File: config.mk
export PLATFORM = ihp-sg13g2
export DESIGN_NAME = memory_16x32
export DESIGN_NICKNAME = d
export VERILOG_FILES = /design/src/rtl/memory_16x32_pkg.sv /design/src/rtl/memory_16x32_array.sv /design/src/rtl/memory_16x32.sv
export SDC_FILE = /design/constraint.sdc
export NUM_CORES = 1
export LEC_CHECK = 0
export BUFFER_PORTS_ARGS = -buffer_cell sg13g2_buf_4
export CAP_MARGIN = 20
export CORE_ASPECT_RATIO = 1.75
export CORE_MARGIN = 25
export CORE_UTILIZATION = 40
export CTS_BUF_LIST = sg13g2_buf_16
export CTS_CLUSTER_SIZE = 5
export DETAILED_ROUTE_END_ITERATION = 10
export GPL_TIMING_DRIVEN = 0
export HOLD_SLACK_MARGIN = 0.15
export PLACE_DENSITY = 0.59
export RECOVER_POWER = 25
export SLEW_MARGIN = 0
export SYNTH_ARGS = -nofsm -noshare
export SYNTH_HDL_FRONTEND = slang
export SYNTH_SLANG_ARGS = --single-unit
File: constraint.sdc
create_clock -name CLK -period 1 [get_ports CLK]
set_clock_uncertainty 0.15 [all_clocks]
set_input_delay 0.1 -clock CLK [delete_from_list [all_inputs] [get_ports CLK]]
set_output_delay 0.1 -clock CLK [all_outputs]
set_load 0.1 [all_outputs]
File: src/rtl/memory_16x32_pkg.sv
// Shared sizes and types for the 16x32 scratch memory.
package memory_16x32_pkg;

   localparam int unsigned DATA_WIDTH = 32;
   localparam int unsigned ADDR_WIDTH = 4;
   localparam int unsigned MEMO_DEPTH = 1 << ADDR_WIDTH;

   typedef logic [DATA_WIDTH-1:0] word_t;
   typedef logic [ADDR_WIDTH-1:0] addr_t;

endpackage : memory_16x32_pkg

File: src/rtl/memory_16x32_array.sv
// Flop-based register array: one write port, one asynchronous read port,
// and a synchronous clear that zeroes every word in a single edge.
module memory_16x32_array
   import memory_16x32_pkg::*;
(
   input  logic  clk_i,
   input  logic  clr_i,
   input  logic  we_i,
   input  addr_t waddr_i,
   input  word_t wdata_i,
   input  addr_t raddr_i,
   output word_t rdata_o
);

   word_t mem_q [MEMO_DEPTH];

   // Clear outranks the write port.
   always_ff @(posedge clk_i) begin
      if (clr_i) begin
         for (int i = 0; i < int'(MEMO_DEPTH); i++) begin
            mem_q[i] <= '0;
         end
      end else if (we_i) begin
         mem_q[waddr_i] <= wdata_i;
      end
   end

   assign rdata_o = mem_q[raddr_i];

endmodule : memory_16x32_array

File: src/rtl/memory_16x32.sv
// Single-port 16x32 scratch memory: EN high writes, EN low reads into a
// registered Data_out qualified by Valid_out.
module memory_16x32
   import memory_16x32_pkg::*;
(
   input  logic  CLK,
   input  logic  RST,
   input  word_t Data_in,
   input  addr_t Address,
   input  logic  EN,
   output word_t Data_out,
   output logic  Valid_out
);

   word_t rdata;
   word_t data_q, data_d;
   logic  valid_q, valid_d;

   memory_16x32_array u_array (
      .clk_i   (CLK),
      .clr_i   (RST),
      .we_i    (EN),
      .waddr_i (Address),
      .wdata_i (Data_in),
      .raddr_i (Address),
      .rdata_o (rdata)
   );

   // Writes hold the last read result and drop valid; reads capture the array.
   always_comb begin
      data_d  = data_q;
      valid_d = 1'b0;
      if (!EN) begin
         data_d  = rdata;
         valid_d = 1'b1;
      end
   end

   always_ff @(posedge CLK) begin
      if (RST) begin
         data_q  <= '0;
         valid_q <= 1'b0;
      end else begin
         data_q  <= data_d;
         valid_q <= valid_d;
      end
   end

   assign Data_out  = data_q;
   assign Valid_out = valid_q;

endmodule : memory_16x32

==> results of run 1 <==
## stage by stage
step	TNS [ps]	setup WS, ps	hold WS, ps
final	-32030	-130.9	-245.2
after global routing	-19990	-127.0	-324.1
after CTS	-597.0	-45.19	-313.9
after detailed placement	-633570	-1535	138.2
after global placement	-158490	-502.8	134.7
after floorplan	-29600	-75.84	13.35
## how the worst min path moves through the flow
stage | endpoint | from | slack, ps | cells past startpoint
2_1_floorplan | Valid_out$_SDFF_PP0_ | EN | 10 | 1
3_3_place_gp | u_array.mem_q[2][29]$_SDFFCE_PN0P_ | u_array.mem_q[2][29]$_SDFFCE_PN0P_ | 130 | 2
3_5_place_dp | u_array.mem_q[3][7]$_SDFFCE_PN0P_ | u_array.mem_q[3][7]$_SDFFCE_PN0P_ | 140 | 2
4_1_cts | Valid_out$_SDFF_PP0_ | RST | -310 | 2
5_1_grt | Valid_out$_SDFF_PP0_ | RST | -320 | 2
6_report | Valid_out$_SDFF_PP0_ | RST | -250 | 2
## repair_timing
item / 4_1_cts / 5_1_grt
setup buffers: 46 / 40
hold buffers: 112 / 15
pin swaps: 90 / 78
endpoints found under the setup margin: 577 / 327
endpoints found under the hold margin: 451 / 234
resized for setup: 669 / 115
## cells by family (layout without fill, tap and decap cells)
kind of cell,Yosys count,count (layout)
AOI/OAI and AO/OA,800,800
buffers and inverters,339,996
DFF,545,545
other,1,545
and+or+nand+nor,1568,1568
## cell type report
cell class | count | area (sq um)
flip-flops and latches | 545 | 26760
repair buffers | 529 | 9146
plain buffers | 338 | 6684
tie cells | 545 | 3955
fillers | 7309 | 59760
multi-input cells | 2368 | 22070
clock buffers | 129 | 5851
## power groups by stage
stage          clock, mW  sequential, mW  combinational (mW)
2_1_floorplan          0            30.6                2.10
4_1_cts             26.8            30.2                4.60
6_report            26.8            30.2                4.82
3_3_place_gp           0            30.4                3.43
5_1_grt             27.7            30.2                5.17
3_5_place_dp           0            30.4                3.80
## routing by layer
layer,global-route usage (%),share of wire (%)
Metal4,1.961,9.4
Metal3,14.63,36
Metal5,0,0.011
Metal2,30.60,55
## sequential cells by signal, indices dropped and copies added, names as in the netlist
name	flops
u_array.mem_q	512
Data_out	32
Valid_out	1
## critical path, stage by stage
cell and delay, ps:
buf_8 60, nor2b_2 110, buf_8 90, nand3b_1 90, buf_4 110, nor2_1 150, buf_8 130, buf_16 90
buf_16 80, buf_8 80, nand2_2 50, o21ai_1 60
## placed cells by master, fill, tap and decap left out, types with 2 or more instances in the layout
cell	count
nand2b_1	768
buf_4	95
tiehi	545
buf_1	161
o21ai_1	704
nor4_2	2
nand3b_1	2
a22oi_1	96
and2_1	2
dfrbpq_2	36
nand2_2	388
nor2b_2	2
dlygate4sd2_1	17
nand4_1	32
nand3_1	129
nor4_1	2
buf_2	203
buf_8	167
buf_16	253
nor2_1	9
nand2_1	221
dlygate4sd3_1	99
nand2b_2	3
nor2_2	5
dfrbpq_1	509
==> impl_metrics.env, run 1 <==
export IMPL_seq_power_share_pct=48.8
export IMPL_synth_xor_area_share_pct=0
export IMPL_fin_area_sq_um=74470
export IMPL_die_h_um=536.7
export IMPL_reg2reg_setup_slack_ps=-20
export IMPL_antenna_found_initial=1
export IMPL_area_delta_synth_final_pct=37.55
export IMPL_cts_made_buffers=126
export IMPL_fin_util_pct=55.48
export IMPL_worstHoldPathType="in -> reg"
export IMPL_swShare_pct=17.75
export IMPL_max_slew_margin_pct=85.62
export IMPL_route_metal3_wl_mm=55.60
export IMPL_cts_tree="done"
export IMPL_synth_simple_gate_area_share_pct=26.78
export IMPL_wl_mm=156.0
export IMPL_drtIter0Drc=2170
export IMPL_dr_total_vias=26189
export IMPL_crit_required_ps=1070
export IMPL_wl_metal2_mm=85.68
export IMPL_pwr_share_clk_pct=43.4
export IMPL_cp_max_fo=8
export IMPL_postLayoutSetupSlackWorst_ps=-130.9
export IMPL_taps=0
export IMPL_critical_path_class="in -> reg"
export IMPL_dp_hpwl_mm=125.5
export IMPL_yosysWarnings=1
export IMPL_outcome="complete, but fails checks"
export IMPL_placedCellCount=4125
export IMPL_violations="negative hold slack, max-fanout violations, negative setup slack"
export IMPL_synth_commonest_cells="nand2b_1 (768), o21ai_1 (704), dfrbpq_1 (545), nand2_2 (337), nand2_1 (272)"
export IMPL_io_buffer_count=35
export IMPL_start_util_pct=40.33
export IMPL_fin_cells=4454
export IMPL_drv_slew=0
export IMPL_fmax_mhz=884.3
export IMPL_cts_sinks=545
export IMPL_grt_pass1_vias=25352
export IMPL_cts_root_buf="buf_16"
export IMPL_rr_worst_depth=5
export IMPL_path_clk_slew_ps=20
export IMPL_dr_pass1_iters=5
export IMPL_grt_ovfl_total=0
export IMPL_core_rowCount=128
export IMPL_r2r_end="Data_out[11]$_SDFFE_PP0N_"
export IMPL_avgRoutedWirePerCell_um=35.04
export IMPL_p_per_area_nw_per_um2=830.8
export IMPL_layout_drive_gt1_share_pct=25.91
export IMPL_syn_area_sq_um=54140
export IMPL_yosysMostFrequentCell="nand2b_1"
export IMPL_p_sw_mw=10.98
export IMPL_cp_arrival_ps=1200
export IMPL_synthTopCellsByArea="dfrbpq_1 (49%), nand2b_1 (13%), o21ai_1 (12%), nand2_2 (6.8%), nand2_1 (3.6%)"
export IMPL_leakagePower_nw=4392
export IMPL_avgSynthCellArea_sq_um=16.64
export IMPL_worst_setup_path_end_kind="flop"
export IMPL_p_int_mw=50.89
export IMPL_p_comb_share_pct=7.8
export IMPL_cap_viol_max_count=0
export IMPL_synth_seq_cells=545
export IMPL_synth_cell_types=24
export IMPL_drtAntennaViolNets=0
export IMPL_synth_main_ff_cell="dfrbpq_1"
export IMPL_viasPerCell=5.880
export IMPL_wl_metal4_mm=14.75
export IMPL_worst_hold_slack_ps=-245.2
export IMPL_tightest_slew_ps=360.6
export IMPL_ctsLongestPathBuffers=3
export IMPL_grt_pass1_wl_mm=215.6
export IMPL_syn_inst=3253
export IMPL_htree_levels=4
export IMPL_reg2reg_from="u_array.mem_q[14][11]$_SDFFCE_PN0P_"
export IMPL_final_hold_viol_count=41
export IMPL_synth_comb_area_leader="simple AND/OR/NAND/NOR gates"
export IMPL_fanout_violations=1
export IMPL_fp_coreArea_sq_um=134200
export IMPL_grt_max_degree=17
export IMPL_layout_nets=4492
export IMPL_synth_seq_area_share_pct=49.31
export IMPL_post_route_min_period_ps=1131
export IMPL_setup_violations_final=476
export IMPL_synth_mux_area_fraction_pct=0
export IMPL_startpoint_type="input port"
export IMPL_clk_latency_ps=350
export IMPL_drc=0
export IMPL_rsz0062_at_grt="true"
export IMPL_synth_compound_area_share_pct=13.72
export IMPL_finalPower_mw=61.87
export IMPL_startpoint="EN"
export IMPL_ir_drop_mv=29.34
export IMPL_grt_util_all_layers_pct=11.35
export IMPL_antennaDiodeCount=0
export IMPL_post_synth_top_area_cell="dfrbpq_1"
export IMPL_placed_area_sq_um=61580
export IMPL_die_w_um=328.1
export IMPL_synth_top_cell_area_share_pct=49.31
export IMPL_fin_crit_sh_pct=113.1
export IMPL_dieArea_sq_um=176100
export IMPL_critPathCapture="u_array.mem_q[14][28]$_SDFFCE_PN0P_"
export IMPL_ios=72
export IMPL_gp_congestion=0.4771
Note: power is estimated with default switching activity, not from simulation.
==> run 2: changes to the inputs <==
--- a/config.mk
+++ b/config.mk
@@ -7,7 +7,7 @@
 export LEC_CHECK = 0
 export BUFFER_PORTS_ARGS = -buffer_cell sg13g2_buf_4
 export CAP_MARGIN = 20
-export CORE_ASPECT_RATIO = 1.75
+export CORE_ASPECT_RATIO = 0.75
 export CORE_MARGIN = 25
 export CORE_UTILIZATION = 40
 export CTS_BUF_LIST = sg13g2_buf_16
==> impl_metrics.env, run 2 (synthesis results as in run 1) <==
export IMPL_layout_cells_most_common="nand2b_1"
export IMPL_cp_max_fo=8
export IMPL_wl_metal4_mm=4.645
export IMPL_largest_reg_flops=512
export IMPL_taps=0
export IMPL_area_delta_synth_final_pct=42.79
export IMPL_setup_violations_final=530
export IMPL_dr_pass1_iters=5
export IMPL_die_h_um=368.6
export IMPL_grt_pass1_wl_mm=221.0
export IMPL_r2r_end="Data_out[15]$_SDFFE_PP0N_"
export IMPL_hold_start="RST"
export IMPL_critical_path_class="in -> reg"
export IMPL_holdPathStages=2
export IMPL_fin_cells=4492
export IMPL_finalPower_mw=62.18
export IMPL_cp_arrival_ps=1260
export IMPL_htree_levels=4
export IMPL_reg2reg_setup_slack_ps=-100
export IMPL_antennaDiodeCount=0
export IMPL_worst_setup_path_end_kind="flop"
export IMPL_cap_viol_max_count=0
export IMPL_fin_crit_sh_pct=117.9
export IMPL_fanout_violations=1
export IMPL_fillCellCount=6897
export IMPL_drtIter0Drc=1612
export IMPL_layout_drive_gt1_share_pct=27.67
export IMPL_placedCellCount=4127
export IMPL_rsz0062_at_grt="true"
export IMPL_ios=72
export IMPL_gp_congestion=0.4617
export IMPL_p_per_area_nw_per_um2=804.3
export IMPL_grt_max_degree=17
export IMPL_worstHoldPathType="in -> reg"
export IMPL_tightest_slew_ps=445.8
export IMPL_viasPerCell=5.758
export IMPL_rr_worst_depth=5
export IMPL_final_hold_viol_count=31
export IMPL_leakagePower_nw=4264
export IMPL_post_route_min_period_ps=1179
export IMPL_wl_mm=160.5
export IMPL_ctsLongestPathBuffers=3
export IMPL_placed_area_sq_um=61590
export IMPL_layout_nets=4530
export IMPL_postLayoutSetupSlackWorst_ps=-179.2
export IMPL_violations="negative hold slack, max-fanout violations, negative setup slack"
export IMPL_route_metal3_wl_mm=81.81
export IMPL_cts_made_buffers=126
export IMPL_core_rowCount=83
export IMPL_clk_latency_ps=360
export IMPL_grt_util_all_layers_pct=11.41
export IMPL_die_w_um=474.8
export IMPL_drc=0
export IMPL_start_util_pct=40.67
export IMPL_startpoint_type="input port"
export IMPL_dr_total_vias=25866
export IMPL_cts_root_buf="buf_16"
export IMPL_dp_hpwl_mm=123.5
export IMPL_cts_tree="done"
export IMPL_outcome="complete, but fails checks"
export IMPL_grt_pass1_vias=26789
export IMPL_hold_path_end="Valid_out$_SDFF_PP0_"
export IMPL_reg2reg_from="u_array.mem_q[14][15]$_SDFFCE_PN0P_"
export IMPL_fin_area_sq_um=77310
export IMPL_avgRoutedWirePerCell_um=35.72
export IMPL_grt_ovfl_total=0
export IMPL_antenna_found_initial=0
export IMPL_ir_drop_mv=54.61
export IMPL_io_buffer_count=35
export IMPL_drtAntennaViolNets=0
export IMPL_worst_hold_slack_ps=-245.3
export IMPL_wl_metal2_mm=73.97
export IMPL_fp_coreArea_sq_um=133100
export IMPL_max_slew_margin_pct=82.22
export IMPL_layout_common_cells="nand2b_1 (768), o21ai_1 (704), tiehi (545)"
export IMPL_cts_sinks=545
export IMPL_top_register="u_array.mem_q"
export IMPL_dieArea_sq_um=175000
export IMPL_path_clk_slew_ps=20
export IMPL_fmax_mhz=848.0
export IMPL_crit_required_ps=1080
export IMPL_drv_slew=0
[run 2: worst max path at each step]
stage / startpoint / end / depth (start not counted)
detailed placement: Address[1] / u_array.mem_q[12][6]$_SDFFCE_PN0P_ / 11
floorplan: RST / u_array.mem_q[10][10]$_SDFFCE_PN0P_ / 10
CTS: u_array.mem_q[10][14]$_SDFFCE_PN0P_ / Data_out[14]$_SDFFE_PP0N_ / 5
global placement: EN / Data_out[14]$_SDFFE_PP0N_ / 7
global route: u_array.mem_q[14][12]$_SDFFCE_PN0P_ / Data_out[12]$_SDFFE_PP0N_ / 5
finish: Address[3] / u_array.mem_q[0][30]$_SDFFCE_PN0P_ / 10
[run 2: area by class of cell]
class | instances | area (sq um) | share of cell area [%]
Timing Repair Buffer | 574 | 11860 | 15.34
Multi-Input combinational cell | 2368 | 22240 | 28.77
Tie cell | 545 | 3955 | 5.116
Buffer | 331 | 6630 | 8.575
Clock buffer | 129 | 5851 | 7.569
Sequential cell | 545 | 26770 | 34.62
[run 2: per-stage QoR]
stage | util [%] | worst slack (ps) | TNS (ps)
5_1_grt | 58.07 | -178.8 | -39120
2_1_floorplan | - | -75.84 | -29600
3_3_place_gp | 44.66 | -564.2 | -154910
4_1_cts | 55.52 | -132.0 | -5171
3_5_place_dp | 46.26 | -1419 | -606730
6_report | 58.07 | -179.2 | -41380
[run 2: what timing repair did]
action                                  in CTS  in global routing
setup buffers                               50                 91
hold buffers                               110                 12
pin swaps                                  105                108
endpoints found under the setup margin     576                445
cloned                                       0                  0
endpoints found under the hold margin      382                211
resized for setup                          706                295
[run 2: worst max-delay path, stage by stage]
cell and delay (ps):
buf_16 60, or2_1 120, buf_8 80, nor4_2 130, buf_1 130, buf_4 190
buf_2 140, buf_2 170, nand2_2 70, o21ai_1 50
[run 2: layer usage]
metal / global-route usage [%] / share of wire [%] / vias to the layer above
Metal1: - / - / 13165
Metal2: 23.91 / 46 / 12140
Metal3: 21.72 / 51 / 559
Metal4: 0.1269 / 2.9 / 2
Metal5: 0 / 0.017 / -
[run 2: where the power goes]
group          switching [mW]  internal (mW)
clock network            8.22           18.7
registers               0.173           30.0
logic                    2.77           2.32
total                    11.2           51.0
==> run 3: changes to the inputs <==
--- a/config.mk
+++ b/config.mk
@@ -5,6 +5,7 @@
 export SDC_FILE = /design/constraint.sdc
 export NUM_CORES = 1
 export LEC_CHECK = 0
+export ABC_AREA = 1
 export BUFFER_PORTS_ARGS = -buffer_cell sg13g2_buf_4
 export CAP_MARGIN = 20
 export CORE_ASPECT_RATIO = 0.75
==> impl_metrics.env, run 3 <==
export IMPL_fin_area_sq_um=78860
export IMPL_outcome="complete, but fails checks"
export IMPL_path_buf_inv=8
export IMPL_largest_reg_flops=512
export IMPL_cp_arrival_ps=1270
export IMPL_die_w_um=459.5
export IMPL_antenna_found_initial=0
export IMPL_p_int_mw=50.85
export IMPL_path_cells="buf_4 -> nand2_1 -> buf_8 -> buf_16 -> inv_4 -> buf_8 -> buf_16 -> buf_8 -> buf_8 -> nor2b_2 -> nor2_2 -> nand2_2 -> nand2_1 -> nand2_1"
export IMPL_clk_latency_ps=360
export IMPL_top_register="u_array.mem_q"
export IMPL_layout_nets=4644
export IMPL_holdPathStages=3
export IMPL_path_delay_family="buffers and inverters"
export IMPL_p_comb_share_pct=7.7
export IMPL_synth_top_cell_area_share_pct=53.08
export IMPL_synth_seq_cells=545
export IMPL_htree_levels=4
export IMPL_yosysWarnings=1
export IMPL_max_stage_delay_ps=220
export IMPL_cts_made_buffers=126
export IMPL_reg2reg_from="u_array.mem_q[15][31]$_SDFFCE_PN0P_"
export IMPL_ir_drop_mv=20.81
export IMPL_grt_pass1_vias=26542
export IMPL_dr_pass1_iters=5
export IMPL_pwr_share_clk_pct=43.6
export IMPL_synth_commonest_cells="nand2_1 (1042), dfrbpq_1 (545), o21ai_1 (512), nor2_1 (271), nand3_1 (256)"
export IMPL_avgSynthCellArea_sq_um=15.97
export IMPL_dieArea_sq_um=164100
export IMPL_layout_cells_most_common="nand2_1"
export IMPL_tightest_slew_ps=382.2
export IMPL_die_h_um=357.1
export IMPL_cap_viol_max_count=0
export IMPL_fp_coreArea_sq_um=123700
export IMPL_drc=0
export IMPL_layout_drive_gt1_share_pct=29.35
export IMPL_postLayoutSetupSlackWorst_ps=-189.3
export IMPL_fmax_mhz=840.9
export IMPL_fin_cells=4606
export IMPL_placedCellCount=3995
export IMPL_critical_path_class="in -> reg"
export IMPL_ios=72
export IMPL_leakagePower_nw=3648
export IMPL_place_ws_ps=-1640
export IMPL_gp_congestion=0.4756
export IMPL_post_synth_top_area_cell="dfrbpq_1"
export IMPL_cp_max_fo=8
export IMPL_finalPower_mw=61.58
export IMPL_start_util_pct=40.67
export IMPL_dr_total_vias=25916
export IMPL_io_buffer_count=69
export IMPL_layout_common_cells="nand2_1 (770), tiehi (545), dfrbpq_1 (517)"
export IMPL_drv_slew=0
export IMPL_grt_ovfl_total=0
export IMPL_placed_area_sq_um=57120
export IMPL_antennaDiodeCount=0
export IMPL_core_rowCount=80
export IMPL_drtAntennaViolNets=0
export IMPL_fanout_violations=1
export IMPL_dp_hpwl_mm=116.9
export IMPL_p_per_area_nw_per_um2=780.9
export IMPL_drtIter0Drc=1647
export IMPL_cp_common_cell="buf_8"
export IMPL_rsz0062_at_grt="true"
export IMPL_area_delta_synth_final_pct=56.79
export IMPL_post_route_min_period_ps=1189
export IMPL_viasPerCell=5.627
export IMPL_setup_violations_final=500
export IMPL_fin_crit_sh_pct=118.9
export IMPL_grt_max_degree=17
export IMPL_final_hold_viol_count=9
export IMPL_hold_start="Data_in[0]"
export IMPL_startpoint_type="input port"
export IMPL_taps=0
export IMPL_hold_path_end="u_array.mem_q[11][0]$_SDFFCE_PN0P_"
export IMPL_worst_setup_path_end_kind="flop"
export IMPL_path_clk_slew_ps=20
export IMPL_synth_seq_area_share_pct=53.08
export IMPL_avgRoutedWirePerCell_um=35.25
export IMPL_cts_sinks=545
export IMPL_syn_area_sq_um=50300
export IMPL_cts_root_buf="buf_16"
export IMPL_worst_hold_slack_ps=-38.44
export IMPL_synth_main_ff_cell="dfrbpq_1"
export IMPL_wl_mm=162.4
export IMPL_violations="negative hold slack, max-fanout violations, negative setup slack"
export IMPL_reg2reg_setup_slack_ps=-80
export IMPL_seq_power_share_pct=48.7
export IMPL_ctsLongestPathBuffers=3
export IMPL_syn_inst=3150
export IMPL_swShare_pct=17.42
export IMPL_r2r_end="Data_out[31]$_SDFFE_PP0N_"
export IMPL_p_sw_mw=10.72
export IMPL_crit_slowest_cell="nor2b_2"
export IMPL_rr_worst_depth=8
export IMPL_crit_required_ps=1090
export IMPL_synthTopCellsByArea="dfrbpq_1 (53%), nand2_1 (15%), o21ai_1 (9.2%), nand3_1 (4.6%), nor2_1 (3.9%)"
export IMPL_grt_util_all_layers_pct=12.52
export IMPL_worstHoldPathType="in -> reg"
export IMPL_synth_cell_types=24
export IMPL_grt_pass1_wl_mm=223.9
export IMPL_max_slew_margin_pct=84.76
export IMPL_yosysMostFrequentCell="nand2_1"
export IMPL_cts_tree="done"
[run 3: cells by family (layout without fill, tap and decap cells)]
family | Yosys count | in the layout | share of synthesized area (%)
AND/OR/NAND/NOR | 1761 | 1761 | 27.62
flip-flops | 545 | 545 | 53.08
AO/OA/AOI/OAI | 524 | 524 | 9.495
buffers and inverters | 319 | 1231 | 9.787
other | 1 | 545 | 0.01443
[run 3: worst max path at each step]
stage / from / end / cells past startpoint / slack, ps
global placement: Address[1] / Data_out[18]$_SDFFE_PP0N_ / 13 / -720
floorplan: Address[0] / u_array.mem_q[1][0]$_SDFFCE_PN0P_ / 12 / -170
finish: Address[2] / Data_out[31]$_SDFFE_PP0N_ / 14 / -190
detailed placement: Address[0] / Data_out[30]$_SDFFE_PP0N_ / 14 / -1640
CTS: Address[1] / Data_out[18]$_SDFFE_PP0N_ / 15 / -100
global route: Address[2] / Data_out[31]$_SDFFE_PP0N_ / 14 / -180
[run 3: metal layers]
metal / up-vias / wire length, um / track usage [%] / part of all wire [%]
Metal5: - / 1397 / 0.3461 / 0.86
Metal4: 42 / 6908 / 0.3796 / 4.3
Metal3: 826 / 83300 / 23.80 / 51
Metal2: 12051 / 70770 / 25.56 / 44
Metal1: 12997 / - / - / -
[run 3: cell type report]
type,instances,area [sq um]
buffer,266,6227
clock buffer,129,5851
fill,5914,44810
inverter,44,337.5
multi-input combinational,2285,20410
sequential,545,26750
tie,545,3955
timing repair buffer,792,15330
[run 3: per-stage QoR]
step	TNS (ps)	hold WS, ps	utilization, %
global placement	-218430	125.0	44.82
global route	-31350	-89.41	63.77
CTS	-8683	-137.7	61.20
finish	-37250	-38.44	63.77
floorplan	-65180	116.8	-
detailed placement	-529620	128.7	46.19
[run 3: power by group through the flow]
stage / Clock [mW] / Sequential (mW) / Combinational, mW
floorplan: 0 / 30.2 / 1.59
global placement: 0 / 30.2 / 2.53
detailed placement: 0 / 30.2 / 2.87
CTS: 26.7 / 30.0 / 4.19
global route: 27.7 / 30.0 / 4.95
finish: 26.9 / 30.0 / 4.72
[run 3: repair_timing]
item | 4_1_cts | 5_1_grt
setup buffers | 89 | 42
pin swaps | 112 | 159
hold buffers | 353 | 9
hold endpoints to repair | 486 | 176
resized for setup | 960 | 379
setup endpoints to repair | 573 | 512
[run 3: tightest hold or removal path, cell delays in order]
cell and delay [ps]:
buf_4 70, inv_1 160, o21ai_1 100
